--- config.mk ---
export PLATFORM = asap7
export DESIGN_NAME = regfile_loader
export DESIGN_NICKNAME = d
export VERILOG_FILES = /design/src/rtl/regfile_loader.sv
export SDC_FILE = /design/constraint.sdc
export NUM_CORES = 1
export LEC_CHECK = 0
export ABC_AREA = 1
export BUFFER_PORTS_ARGS = -buffer_cell BUFx2_ASAP7_75t_R
export CORE_ASPECT_RATIO = 1.25
export CORE_MARGIN = 2
export CORE_UTILIZATION = 43
export CORNER = TC
export CTS_CLUSTER_DIAMETER = 25
export DETAILED_ROUTE_END_ITERATION = 6
export PLACE_DENSITY = 0.7
export SLEW_MARGIN = 20
export SYNTH_ARGS = -nofsm -noshare
export SYNTH_HDL_FRONTEND = slang
export SYNTH_SLANG_ARGS = --single-unit
--- constraint.sdc ---
# times in ps, capacitances in fF
create_clock -name Clk -period 330 [get_ports Clk]
set_input_delay 66 -clock Clk [delete_from_list [all_inputs] [get_ports Clk]]
set_output_delay 66 -clock Clk [all_outputs]
set_load 10 [all_outputs]
--- src/rtl/regfile_loader.sv ---
// Register-file preload engine: streams bytes into a register file through its write
// port, then reads every entry back through read port A and flags any difference.
//
// state  | meaning
// IDLE   | waiting for Start
// LOAD   | accepting bytes, one register write per handshake
// VERIFY | reading back one address per cycle, comparing against the shadow copy
// DONE   | one-cycle completion pulse
module regfile_loader #(
    parameter int W = 8,
    parameter int D = 3
) (
    input  logic         Clk,
    input  logic         Reset,
    input  logic         Start,
    input  logic         Abort,
    input  logic         InValid,
    input  logic [W-1:0] InData,
    output logic         InReady,
    output logic         WriteEn,
    output logic [D-1:0] Waddr,
    output logic [W-1:0] DataIn,
    output logic [D-1:0] RaddrA,
    input  logic [W-1:0] DataOutA,
    output logic         Busy,
    output logic         Done,
    output logic         Mismatch
);

    localparam int         N        = 1 << D;
    localparam logic [D:0] IDX_LAST = {1'b0, {D{1'b1}}};
    localparam logic [D:0] IDX_ONE  = (D + 1)'(1);

    typedef enum logic [1:0] {
        IDLE   = 2'd0,
        LOAD   = 2'd1,
        VERIFY = 2'd2,
        DONE   = 2'd3
    } state_t;

    state_t       state, state_nxt;
    logic [D:0]   idx, idx_nxt;
    logic [W-1:0] shadow [N];
    logic         we_q;
    logic [D-1:0] waddr_q;
    logic [W-1:0] din_q;
    logic [D-1:0] raddr_q;
    logic         mismatch_q;
    logic         mm_set;
    logic         mm_clr;
    logic         accept;

    // Abort suppresses a handshake offered in the same cycle.
    assign accept = (state == LOAD) && InValid && !Abort;

    always_comb begin
        state_nxt = state;
        idx_nxt   = idx;
        mm_set    = 1'b0;
        mm_clr    = 1'b0;
        if (Abort) begin
            state_nxt = IDLE;
            idx_nxt   = '0;
        end else begin
            case (state)
                IDLE: begin
                    if (Start) begin
                        state_nxt = LOAD;
                        idx_nxt   = '0;
                        mm_clr    = 1'b1;
                    end
                end
                LOAD: begin
                    if (InValid) begin
                        if (idx == IDX_LAST) begin
                            state_nxt = VERIFY;
                            idx_nxt   = '0;
                        end else begin
                            idx_nxt = idx + IDX_ONE;
                        end
                    end
                end
                VERIFY: begin
                    mm_set = (DataOutA != shadow[idx[D-1:0]]);
                    if (idx == IDX_LAST) begin
                        state_nxt = DONE;
                        idx_nxt   = '0;
                    end else begin
                        idx_nxt = idx + IDX_ONE;
                    end
                end
                DONE:    state_nxt = IDLE;
                default: state_nxt = IDLE;
            endcase
        end
    end

    always_ff @(posedge Clk or negedge Reset) begin
        if (!Reset) begin
            state      <= IDLE;
            idx        <= '0;
            we_q       <= 1'b0;
            waddr_q    <= '0;
            din_q      <= '0;
            raddr_q    <= '0;
            mismatch_q <= 1'b0;
            for (int i = 0; i < N; i++) begin
                shadow[i] <= '0;
            end
        end else begin
            state   <= state_nxt;
            idx     <= idx_nxt;
            we_q    <= accept;
            raddr_q <= (state_nxt == VERIFY) ? idx_nxt[D-1:0] : '0;
            if (accept) begin
                waddr_q             <= idx[D-1:0];
                din_q               <= InData;
                shadow[idx[D-1:0]]  <= InData;
            end
            if (mm_clr) begin
                mismatch_q <= 1'b0;
            end else if (mm_set) begin
                mismatch_q <= 1'b1;
            end
        end
    end

    assign InReady  = (state == LOAD);
    assign Busy     = (state == LOAD) || (state == VERIFY);
    assign Done     = (state == DONE);
    assign WriteEn  = we_q;
    assign Waddr    = waddr_q;
    assign DataIn   = din_q;
    assign RaddrA   = raddr_q;
    assign Mismatch = mismatch_q;

endmodule

After elaboration in Yosys (flattened, before gate mapping)
Index checks and enable logic that the tools add are counted.
{"block": "totals", "reg_bits": 86, "wordCells": 62, "in_bits": 21, "output_inout_bits": 19}
{"block": "classes", "order_cmp": 2, "reduce_logical": 9, "bitwise_logic": 1, "muxes": 25, "n_eq_ne": 8, "addsub": 1}
{"operator": "64-bit bitwise mux", "count": 1}
{"operator": "8-bit binary-select mux with 3-bit select", "count": 1}
{"operator": "8-bit demux with 3-bit select", "count": 1}
{"operator": "8-bit two-way mux", "count": 3}
{"operator": "4-bit two-way mux", "count": 4}
{"operator": "4-bit case mux with 3 select lines", "count": 1}
{"operator": "2-bit two-way mux", "count": 5}
{"operator": "8-bit != test", "count": 1}
{"operator": "2-bit case mux with 4 select lines", "count": 1}
{"operator": "1-bit two-way mux", "count": 7}
{"operator": "2-bit equality test, second input constant", "count": 3}
{"operator": "3-bit != test, second input constant", "count": 2}
{"operator": "4-bit by 1-bit adder with 4-bit output, second input constant", "count": 1}
{"operator": "4-bit by 3-bit equality test with 1-bit output, second input constant", "count": 1}
{"operator": "4-bit greater-or-equal comparator, second input constant", "count": 1}
{"operator": "4-bit by 1-bit < comparator with 1-bit output, second input constant", "count": 1}
{"operator": "3-bit inverter with 4-bit output", "count": 1}
{"operator": "4-bit nonzero test", "count": 1}
{"operator": "1-bit logical AND", "count": 3}
{"operator": "3-bit two-way mux", "count": 1}
{"operator": "3-bit AND reduction", "count": 1}
{"operator": "2-bit by 1-bit equality test with 1-bit output, second input constant", "count": 1}
{"operator": "2-bit zero test", "count": 1}
{"operator": "2-bit nonzero test", "count": 1}
{"operator": "2 further kinds", "count": 2}

Longest topological paths before layout
Gate-level depths: netlist of run 1.
{"block": "depth", "word_depth": 9, "depth_mapped": 13, "ltp_nobuf": 11}

Worst setup path before layout of run 1
No wires, ideal clock.
{"block": "synth_timing", "path_type": "reg2reg", "start": "register state[1]", "end": "register shadow[16] (netlist bit)", "synth_period_minus_slack_ps": 311.2, "setup_time_ps": 8.4, "t_required_ps": 321.6, "path_stages_with_launch": 11, "slack_ps": 18.8, "n_path_buf": 3, "arrival_ps": 302.9, "path_cell_list": "DFFASRHQNx1 -> INVx4 -> NOR2x2 -> AND3x1 -> BUFx6f -> AND2x4 -> AND3x1 -> BUFx6f -> BUFx12f -> NOR2x1 -> AO21x2"}
{"block": "synth_via", "elab_chain_cells": 3}
{"element": "start: declaration", "line": "41", "rtl": "state_t state, state_nxt;"}
{"element": "start signal: assignment", "line": "111", "rtl": "state <= state_nxt;"}
{"element": "2-bit by 1-bit equality test with 1-bit output"}
{"element": "named net InReady", "line": "19", "rtl": "output logic InReady,"}
{"element": "1-bit logical AND (2 in series)", "line": "54", "rtl": "assign accept = (state == LOAD) && InValid && !Abort;"}
{"element": "end signal: indexed assignment", "line": "118", "rtl": "shadow[idx[D-1:0]] <= InData;"}
{"element": "end: declaration", "line": "43", "rtl": "logic [W-1:0] shadow [N];"}
The timed path passes the listed nets, and every way through them passes these cells.
A chain may end at the register's enable or synchronous reset.

Worst setup path in the final report of run 1
{"block": "layout_timing", "start": "register idx[0]", "end": "register mismatch_q (netlist: Mismatch)"}
{"block": "layout_via", "elab_chain_cells": 8}
{"element": "start: declaration", "line": "42", "rtl": "logic [D:0] idx, idx_nxt;"}
{"element": "start signal: assignment", "line": "112", "rtl": "idx <= idx_nxt;"}
{"element": "3-bit inverter with 4-bit output (not written as such)", "line": "84", "rtl": "mm_set = (DataOutA != shadow[idx[D-1:0]]);"}
{"element": "8-bit binary-select mux with 3-bit select", "line": "84"}
{"element": "8-bit two-way mux (not written as such) (2 in series)", "line": "84"}
{"element": "8-bit != test", "line": "84"}
{"element": "1-bit two-way mux", "line": "65", "rtl": "case (state)"}
{"element": "1-bit two-way mux", "line": "61", "rtl": "if (Abort) begin"}
{"element": "2-bit nonzero test (no source line)"}
{"element": "end signal: assignment", "line": "106", "rtl": "mismatch_q <= 1'b0;"}
{"element": "end signal: assignment", "line": "121", "rtl": "mismatch_q <= 1'b0;"}
{"element": "end signal: assignment", "line": "123", "rtl": "mismatch_q <= 1'b1;"}
{"element": "end: declaration", "line": "48", "rtl": "logic mismatch_q;"}
No other way between the ends. The select of a mux whose other input is x is not followed.

==> results.cfg, run 1 <==
[grt]
overflow = 0
grt_pass1_vias = 4979
groute.usage.overall_pct = 6.311
grt_pass1_wl_um = 2529
grt_max_degree = 52

[logic_synthesis]
yosysUniqueCellTypes = 30
synth_xor_area_share_pct = 0.6190
synth_cells = 593
synth_area_per_cell_sq_um = 0.1311
synth_compound_gate_area_share_pct = 22.38
ys_ff_latch = 86
synthTopCellsByArea = DFFASRHQNx1, NOR2x1, AO21x1
yosys_warnings = 1
yosysTopAreaCell = DFFASRHQNx1
synth_comb_area_leader = simple AND/OR/NAND/NOR gates
syn-cell-area_sq_um = 77.73
synth_top_area_share_pct = 41.94
yosys.area_share.adder_pct = 0
yosysSeqAreaShare_pct = 41.94
yosys.area_share.simple_pct = 24.91

[route]
ant_nets = 0
routedWlPerCell_um = 1.875
wl_m3_um = 829
routedLengthm2_um = 567
drcViolationCount = 0
drt_iter0_drc = 73
via_per_inst = 6.237
wl_um = 1558
first_pass_iters = 4
routed-wl-m4_um = 114
vias = 5183

[timing]
hold_viol_final = 0
rsz0062_at_grt = false
fin_tns_setup_ps = -3.791
max_freq_mhz = 2996
fin_hold_ws_ps = 23.59
finalClockSkew_ps = 6.450
setup_viol = 1
fin_crit_sh_pct = 101.1
slew-limit-headroom_pct = 50.42
slew_viol_final = 0
fin_crit_ps = 333.8
tightest_slew_ps = 158.6
fin_ws_ps = -3.791

[cells_and_area]
fill_cells = 944
utilization_pct = 49.73
antenna_cells = 0
area_growth_pct = 13.39
drive_gt1_share_pct = 15.40
final_cells = 831
fin_nets = 737

[setup_path]
rrSetupSlack_ps = -4
worst_path_dominant_cell_family = compound AO/OA/AOI/OAI gates
start_kind = flop
worstPathArrival_ps = 380
critPathSlowestCell = DFFASRHQNx1
max_stage_delay_ps = 67
end_kind = flop
critPathRequiredTime_ps = 376
cp_num_buf_inv = 2
worstPathCellList = BUFx12 > NOR2x1 > OAI21x1 > INVx1 > OAI21x1 > AOI21x1 > NOR2x1 > NOR2x1 > NAND2x1 > OAI21x1 > AOI21x1
worst-path-max-fanout = 51
critPathKind = reg -> reg

[floorplanning]
row_count = 55
initial_utilization_pct = 43.86
die_y_um = 19.03
die-area_sq_um = 305.0
ios = 40
core_sq_um = 177.2
die_w_um = 16.03

[power]
ir_drop_mv = 2.340
p_total_mw = 0.7497
power_density_mw_per_mm2 = 8506
p_leak_nw = 65.00

[clock_tree]
htree_levels = 3
clk_latency_ps = 67
cts_buffer_depth = 2
numCtsBuffers = 9
clockRootBuffer = BUFx4
clock_sinks = 86
clkTransAtPathRegs_ps = 30
cts_tree = done

[placed_design]
io_buffer_count = 39
dp_hpwl_um = 1150
place_congestion = 0.5595
place_inst = 814

[run_status]
violations = negative setup slack
outcome = finished with violations

[hold_path]
hold_path_class = in -> async

[run]
drv_cap = 0
-- cells in the mapped netlist --
cell / instances
AO21x2: 2
XNOR2x2: 1
BUFx6f: 3
NOR2x1: 134
NAND2x1: 33
OA21x2: 1
DFFASRHQNx1: 86
AOI21x1: 39
AO21x1: 69
OA22x2: 1
NAND3x1: 13
AO221x1: 1
TIEHIx1: 1
AND2x2: 14
INVx4: 2
AND2x4: 1
BUFx3: 16
AOI22x1: 1
BUFx2: 11
AND3x1: 7
INVx1: 88
AO32x1: 9
OAI21x1: 43
INVx2: 2
BUFx4f: 6
NOR2x2: 4
BUFx12f: 1
BUFx4: 1
XOR2x2: 2
AND4x1: 1
-- sequential cells by signal, indices dropped and copies added (netlist names) --
signal    cells
state         2
Mismatch      1
Waddr         3
RaddrA        3
shadow       64
WriteEn       1
idx           4
DataIn        8
-- worst paths after layout --
path	depth (start not counted)	start	to
worst min register to register	1	Mismatch	Mismatch
worst max register to register	11	idx[0]	Mismatch
worst min-delay path	2	Reset	DataIn[1]
min in group Clk	2	InData[0]	shadow[40]
max in group asynchronous	2	Reset	shadow[57]
worst max-delay path	11	idx[0]	Mismatch
-- cell usage in the layout, fill, tap and decap left out --
master	synthesis	final
AOI21x1	39	39
AND2x4	1	1
AND3x1	7	7
NAND3x1	13	13
BUFx12	0	1
AND2x2	14	14
OA22x2	1	1
BUFx3	16	22
INVx5	0	1
AO32x1	9	9
INVx2	2	2
INVx4	2	5
CKINVDCx5p33	0	1
BUFx2	11	40
BUFx6f	3	3
TIEHIx1	1	86
AO21x2	2	2
DFFASRHQNx1	86	86
INVx1	88	88
NAND2x1	33	33
AOI22x1	1	1
BUFx4	1	9
OA21x2	1	1
AO21x1	69	69
AO221x1	1	1
XOR2x2	2	2
NOR2x2	4	4
NOR2x1	134	134
XNOR2x2	1	1
INVx3	0	1
OAI21x1	43	43
AND4x1	1	1
-- cells by family after synthesis --
logic type,Yosys count
AND/OR/NAND/NOR,207
AO/OA/AOI/OAI,166
buffers and inverters,130
flip-flops,86
XOR/XNOR,3
other,1
-- where the power goes --
group | total (mW) | switching [mW] | internal (mW)
Combinational | 0.257 | 0.160 | 0.0971
Clock | 0.176 | 0.114 | 0.0620
Sequential | 0.317 | 0.0234 | 0.293
Total | 0.750 | 0.297 | 0.452
-- timing repair --
item                       in CTS  in global routing
setup endpoints to repair       0                  2
gates resized for setup         0                  1
setup buffers                   0                  1
hold buffers                    0                  0
-- per-stage QoR --
stage,instance area [sq um],setup WS (ps)
after floorplan,81.44,18.78
after global placement,86.27,11.63
after detailed placement,86.27,9.162
after CTS,88.02,1.689
after global routing,88.14,1.560
final,88.14,-3.791
-- area by class of cell --
| type | instances | area (sq um) | share of cell area [%] |
|---|---|---|---|
| tie | 86 | 3.762 | 4.268 |
| timing repair buffer | 65 | 5.438 | 6.170 |
| sequential | 86 | 32.60 | 36.99 |
| inverter | 92 | 4.141 | 4.698 |
| multi-input combinational | 376 | 37.24 | 42.25 |
| clock buffer | 10 | 0.9914 | 1.125 |
| clock inverter | 6 | 0.7582 | 0.8602 |
| tap | 110 | 3.208 | 3.639 |
-- layer usage --
layer  GRT usage (%)  share of wire [%]  up-vias
M1                 -                  -     2021
M2             13.67                 36     2876
M3             13.75                 53      250
M4             1.143                7.3       36
M5             1.896                3.0        0
M6                 0                  0        0
M7                 0                  0        -
No activity file was read; power rests on OpenSTA's default activity.
==> run 2: changes to the inputs <==
--- a/config.mk
+++ b/config.mk
@@ -14,6 +14,8 @@
 export CTS_CLUSTER_DIAMETER = 25
 export DETAILED_ROUTE_END_ITERATION = 6
 export PLACE_DENSITY = 0.7
+export RECOVER_POWER = 25
+export REMOVE_ABC_BUFFERS = 1
 export SLEW_MARGIN = 20
 export SYNTH_ARGS = -nofsm -noshare
 export SYNTH_HDL_FRONTEND = slang
==> results.cfg, run 2 (same netlist as run 1, synthesis figures left out) <==
[cells_and_area]
fill_cells = 926
antenna_cells = 0
final_cell_mix = NOR2x1, INVx1, DFFASRHQNx1, TIEHIx1, AO21x1
fin_nets = 743
largest_reg_flops = 64
layout_commonest_cell = NOR2x1
seqCellArea_sq_um = 32.60
multi_input_area_sq_um = 37.24
drive_gt1_share_pct = 16.09
area_growth_pct = 14.37
largest-register = shadow

[route]
drcViolationCount = 0
vias = 5234
routedWlPerCell_um = 1.846
first_pass_iters = 3
wl_um = 1545
ant_nets = 0
via_per_inst = 6.253
drt_iter0_drc = 77

[power]
p_leak_nw = 67.20
ir_drop_mv = 2.433
p_total_mw = 0.7705
power_density_mw_per_mm2 = 8667

[setup_path]
worst-path-max-fanout = 16
reg2reg_from = state[1]
timing.rr.end = shadow[33]
start_kind = flop
crit_path_start = state[1]
critPathCapture = shadow[33]
worstPathArrival_ps = 369
end_kind = flop
critPathKind = reg -> reg
rr_worst_depth = 8
critPathRequiredTime_ps = 375
rrSetupSlack_ps = 6

[clock_tree]
clockRootBuffer = BUFx4
cts_buffer_depth = 2
clkTransAtPathRegs_ps = 26
clock_sinks = 86
htree_levels = 3
cts_tree = done
clk_latency_ps = 64
numCtsBuffers = 9

[grt]
grt_max_degree = 87
overflow = 0
grt_pass1_wl_um = 2508
groute.usage.overall_pct = 6.210
grt_pass1_vias = 5045

[timing]
max_freq_mhz = 3089
tightest_slew_ps = 377.0
finalClockSkew_ps = 4.702
fin_crit_ps = 323.7
fin_tns_setup_ps = 0
slew_viol_final = 87
hold_viol_final = 0
setup_viol = 0
slew-limit-headroom_pct = -17.83
rsz0062_at_grt = false
fin_crit_sh_pct = 98.09

[floorplanning]
die_y_um = 19.03
row_count = 55
die_w_um = 16.03
core_sq_um = 177.2
ios = 40
initial_utilization_pct = 43.86
die-area_sq_um = 305.0

[run]
drv_cap = 0

[placed_design]
dp_hpwl_um = 1133
place_congestion = 0.5716
io_buffer_count = 39

[hold_path]
holdPathStages = 2
hold_path_class = in -> reg

[run_status]
outcome = finished with violations
violations = max-slew violations
[run 2: cell count changes in the layout (fill, tap and decap cells not counted), sizes merged]
cell | previous run | this run
INV | 97 | 94
BUF | 75 | 85
CKINVDC | 1 | 0
[run 2: cell type report]
| type | count | share of cell area (%) |
|---|---|---|
| clock buffers | 14 | 1.853 |
| clock inverters | 2 | 0.1640 |
| inverters | 92 | 4.658 |
| multi-input cells | 376 | 41.89 |
| flip-flops and latches | 86 | 36.67 |
| well taps | 110 | 3.608 |
| tie cells | 86 | 4.232 |
| repair buffers | 71 | 6.921 |
[run 2: critical path, stage by stage (launching register included)]
cell         delay (ps)
DFFASRHQNx1          88
INVx4                20
NOR2x2               14
AND3x1               27
BUFx6f               27
NAND2x1              30
NOR2x2               51
NOR2x1               21
AO21x1               19
[run 2: through the flow]
stage / instance area [sq um] / std cells / utilization, % / setup WS, ps / hold WS [ps]
after floorplan: 77.74 / 640 / - / -258.9 / 44.84
after global placement: 86.59 / 817 / 48.86 / 5.182 / 58.60
after detailed placement: 86.59 / 817 / 48.86 / -1.787 / 60.05
after CTS: 88.53 / 834 / 49.95 / 8.734 / 30.42
after global routing: 88.89 / 837 / 50.16 / 0.9527 / 28.27
final: 88.89 / 837 / 50.16 / 6.315 / 31.18
[run 2: metal layers]
layer / global-route usage [%] / routed length, um / up-vias
M1: - / - / 2033
M2: 12.97 / 550 / 2896
M5: 1.922 / 53 / 0
M4: 1.016 / 113 / 40
M6: 0 / 0 / 0
M7: 0 / 0 / -
M3: 13.99 / 828 / 265
[run 2: what timing repair did]
item,4_1_cts,5_1_grt
setup endpoints to repair,1,6
setup buffers,1,3
pin swaps,0,1
endpoints found under the hold margin,0,0
hold buffers,0,0
gates resized for setup,0,0
[run 2: worst min-delay path by stage]
stage,endpoint,slack (ps),startpoint
detailed placement,Mismatch,60,Mismatch
global placement,Mismatch,59,Mismatch
CTS,shadow[46],30,InData[6]
global route,shadow[32],28,InData[0]
floorplan,DataIn[0],45,Reset
finish,shadow[46],31,InData[6]
[run 2: power by group]
part	total, mW	switching (mW)	internal (mW)	leakage, nW
clock	0.194	0.101	0.0928	2.22
sequential	0.318	0.0241	0.294	15.8
combinational	0.258	0.160	0.0978	49.2
total	0.770	0.286	0.485	67.2
==> run 3: changes to the inputs <==
==> constraint.sdc (replaced) <==
# times in ps, capacitances in fF
create_clock -name Clk -period 350 [get_ports Clk]
set_input_delay 70 -clock Clk [delete_from_list [all_inputs] [get_ports Clk]]
set_output_delay 70 -clock Clk [all_outputs]
set_load 10 [all_outputs]
==> results.cfg, run 3 (same netlist as run 1, synthesis figures left out) <==
[run_status]
outcome = finished with violations
violations = max-slew violations

[floorplanning]
die_y_um = 19.03
core_sq_um = 177.2
die_w_um = 16.03
die-area_sq_um = 305.0
ios = 40
row_count = 55
initial_utilization_pct = 43.86

[clock_tree]
clockRootBuffer = BUFx4
cts_buffer_depth = 2
cts_tree = done
numCtsBuffers = 9
cts_setup_buffers = 0
htree_levels = 3
hold_buffers = 0
clkTransAtPathRegs_ps = 28
clock_sinks = 86
cts_resized = 0
clk_latency_ps = 65

[route]
routedWlPerCell_um = 1.870
ant_nets = 0
wl_um = 1554
drcViolationCount = 0
drt_iter0_drc = 122
vias = 5241
first_pass_iters = 4
via_per_inst = 6.307

[power]
switching_power_mw = 0.2757
switching_share_pct = 37.70
power_density_mw_per_mm2 = 8290
ir_drop_mv = 2.163
p_leak_nw = 65.60
sequentialPowerShare_pct = 41.1
p_int_mw = 0.4555
p_total_mw = 0.7312
power_frac_comb_pct = 32.9
p_clk_share_pct = 26.0

[setup_path]
critPathKind = reg -> reg
worstPathArrival_ps = 385
start_kind = flop
end_kind = flop
critPathRequiredTime_ps = 397
worst-path-max-fanout = 27

[placed_design]
place_congestion = 0.5630
postPlaceCellArea_sq_um = 86.42
place_inst = 815
io_buffer_count = 39
dp_hpwl_um = 1146

[timing]
rsz0062_at_grt = false
finalClockSkew_ps = 4.258
fin_hold_ws_ps = 33.37
fin_crit_sh_pct = 96.53
max_freq_mhz = 2960
tightest_slew_ps = 394.1
slew-limit-headroom_pct = -23.16
slew_viol_final = 87
fin_crit_ps = 337.9
hold_viol_final = 0
setup_viol = 0

[cells_and_area]
drive_gt1_share_pct = 15.40
area_growth_pct = 13.49
fill_cells = 944
utilization_pct = 49.77
fin_nets = 737
final_cells = 831
antenna_cells = 0
fin_area_sq_um = 88.21
layout_commonest_cell = NOR2x1
final_cell_mix = NOR2x1, INVx1, DFFASRHQNx1, TIEHIx1, AO21x1
largest_reg_flops = 64
largest-register = shadow

[grt]
grt_max_degree = 87
overflow = 0
grt_pass1_wl_um = 2567
groute.usage.overall_pct = 6.387
grt_pass1_vias = 5133

[hold_path]
hold_path_class = in -> reg

[run]
drv_cap = 0
[run 3: changes by cell type in the layout (fill, tap and decap cells not counted)]
| cell | previous run | this run |
|---|---|---|
| BUFx3 | 22 | 20 |
| INVx5 | 0 | 2 |
| BUFx6f | 9 | 5 |
| INVx4 | 2 | 3 |
| BUFx2 | 42 | 41 |
| INVx3 | 2 | 0 |
[run 3: path summary, 6_finish.rpt]
path                                 from          to  slack (ps)  depth (start not counted)
worst max-delay path               idx[0]    Mismatch          12                         12
worst min-delay path            InData[6]  shadow[54]          33                          2
worst max register to register     idx[0]    Mismatch          12                         12
worst min register to register   Mismatch    Mismatch          58                          1
max in group asynchronous           Reset  shadow[46]         175                          2
min in group asynchronous           Reset   RaddrA[0]          97                          2
[run 3: stage by stage]
step / setup WS, ps / setup TNS, ps
floorplan: -238.9 / -12904
global placement: 25.82 / 0
global route: 4.031 / 0
CTS: 20.50 / 0
detailed placement: 22.17 / 0
finish: 12.14 / 0
[run 3: cell type report]
| cell class | count | area (sq um) | area share (%) |
|---|---|---|---|
| repair buffers | 65 | 5.395 | 6.116 |
| inverters | 92 | 4.141 | 4.694 |
| clock buffers | 13 | 1.575 | 1.785 |
| clock inverters | 3 | 0.2916 | 0.3306 |
| flip-flops and latches | 86 | 32.60 | 36.96 |
| multi-input cells | 376 | 37.24 | 42.21 |
| tie cells | 86 | 3.762 | 4.264 |
| well taps | 110 | 3.208 | 3.636 |
[run 3: routing by layer]
metal	wire, um	global-route usage [%]
M7	0	0
M6	0	0
M5	56	2.028
M4	132	1.042
M3	857	14.49
M2	507	13.18
[run 3: critical path: stages, from the launching register on]
cell	delay, ps
DFFASRHQNx1	76
BUFx6f	43
BUFx6f	36
NOR2x1	20
OAI21x1	21
INVx1	14
OAI21x1	14
AOI21x1	12
NOR2x1	13
NOR2x1	13
NAND2x1	18
OAI21x1	12
AOI21x1	13
[run 3: power groups by stage]
stage          Clock (mW)  Sequential, mW  Combinational, mW
2_1_floorplan           0           0.311              0.196
3_3_place_gp            0           0.308              0.239
3_5_place_dp            0           0.308              0.241
4_1_cts             0.192           0.300              0.242
5_1_grt             0.200           0.302              0.254
6_report            0.190           0.300              0.240
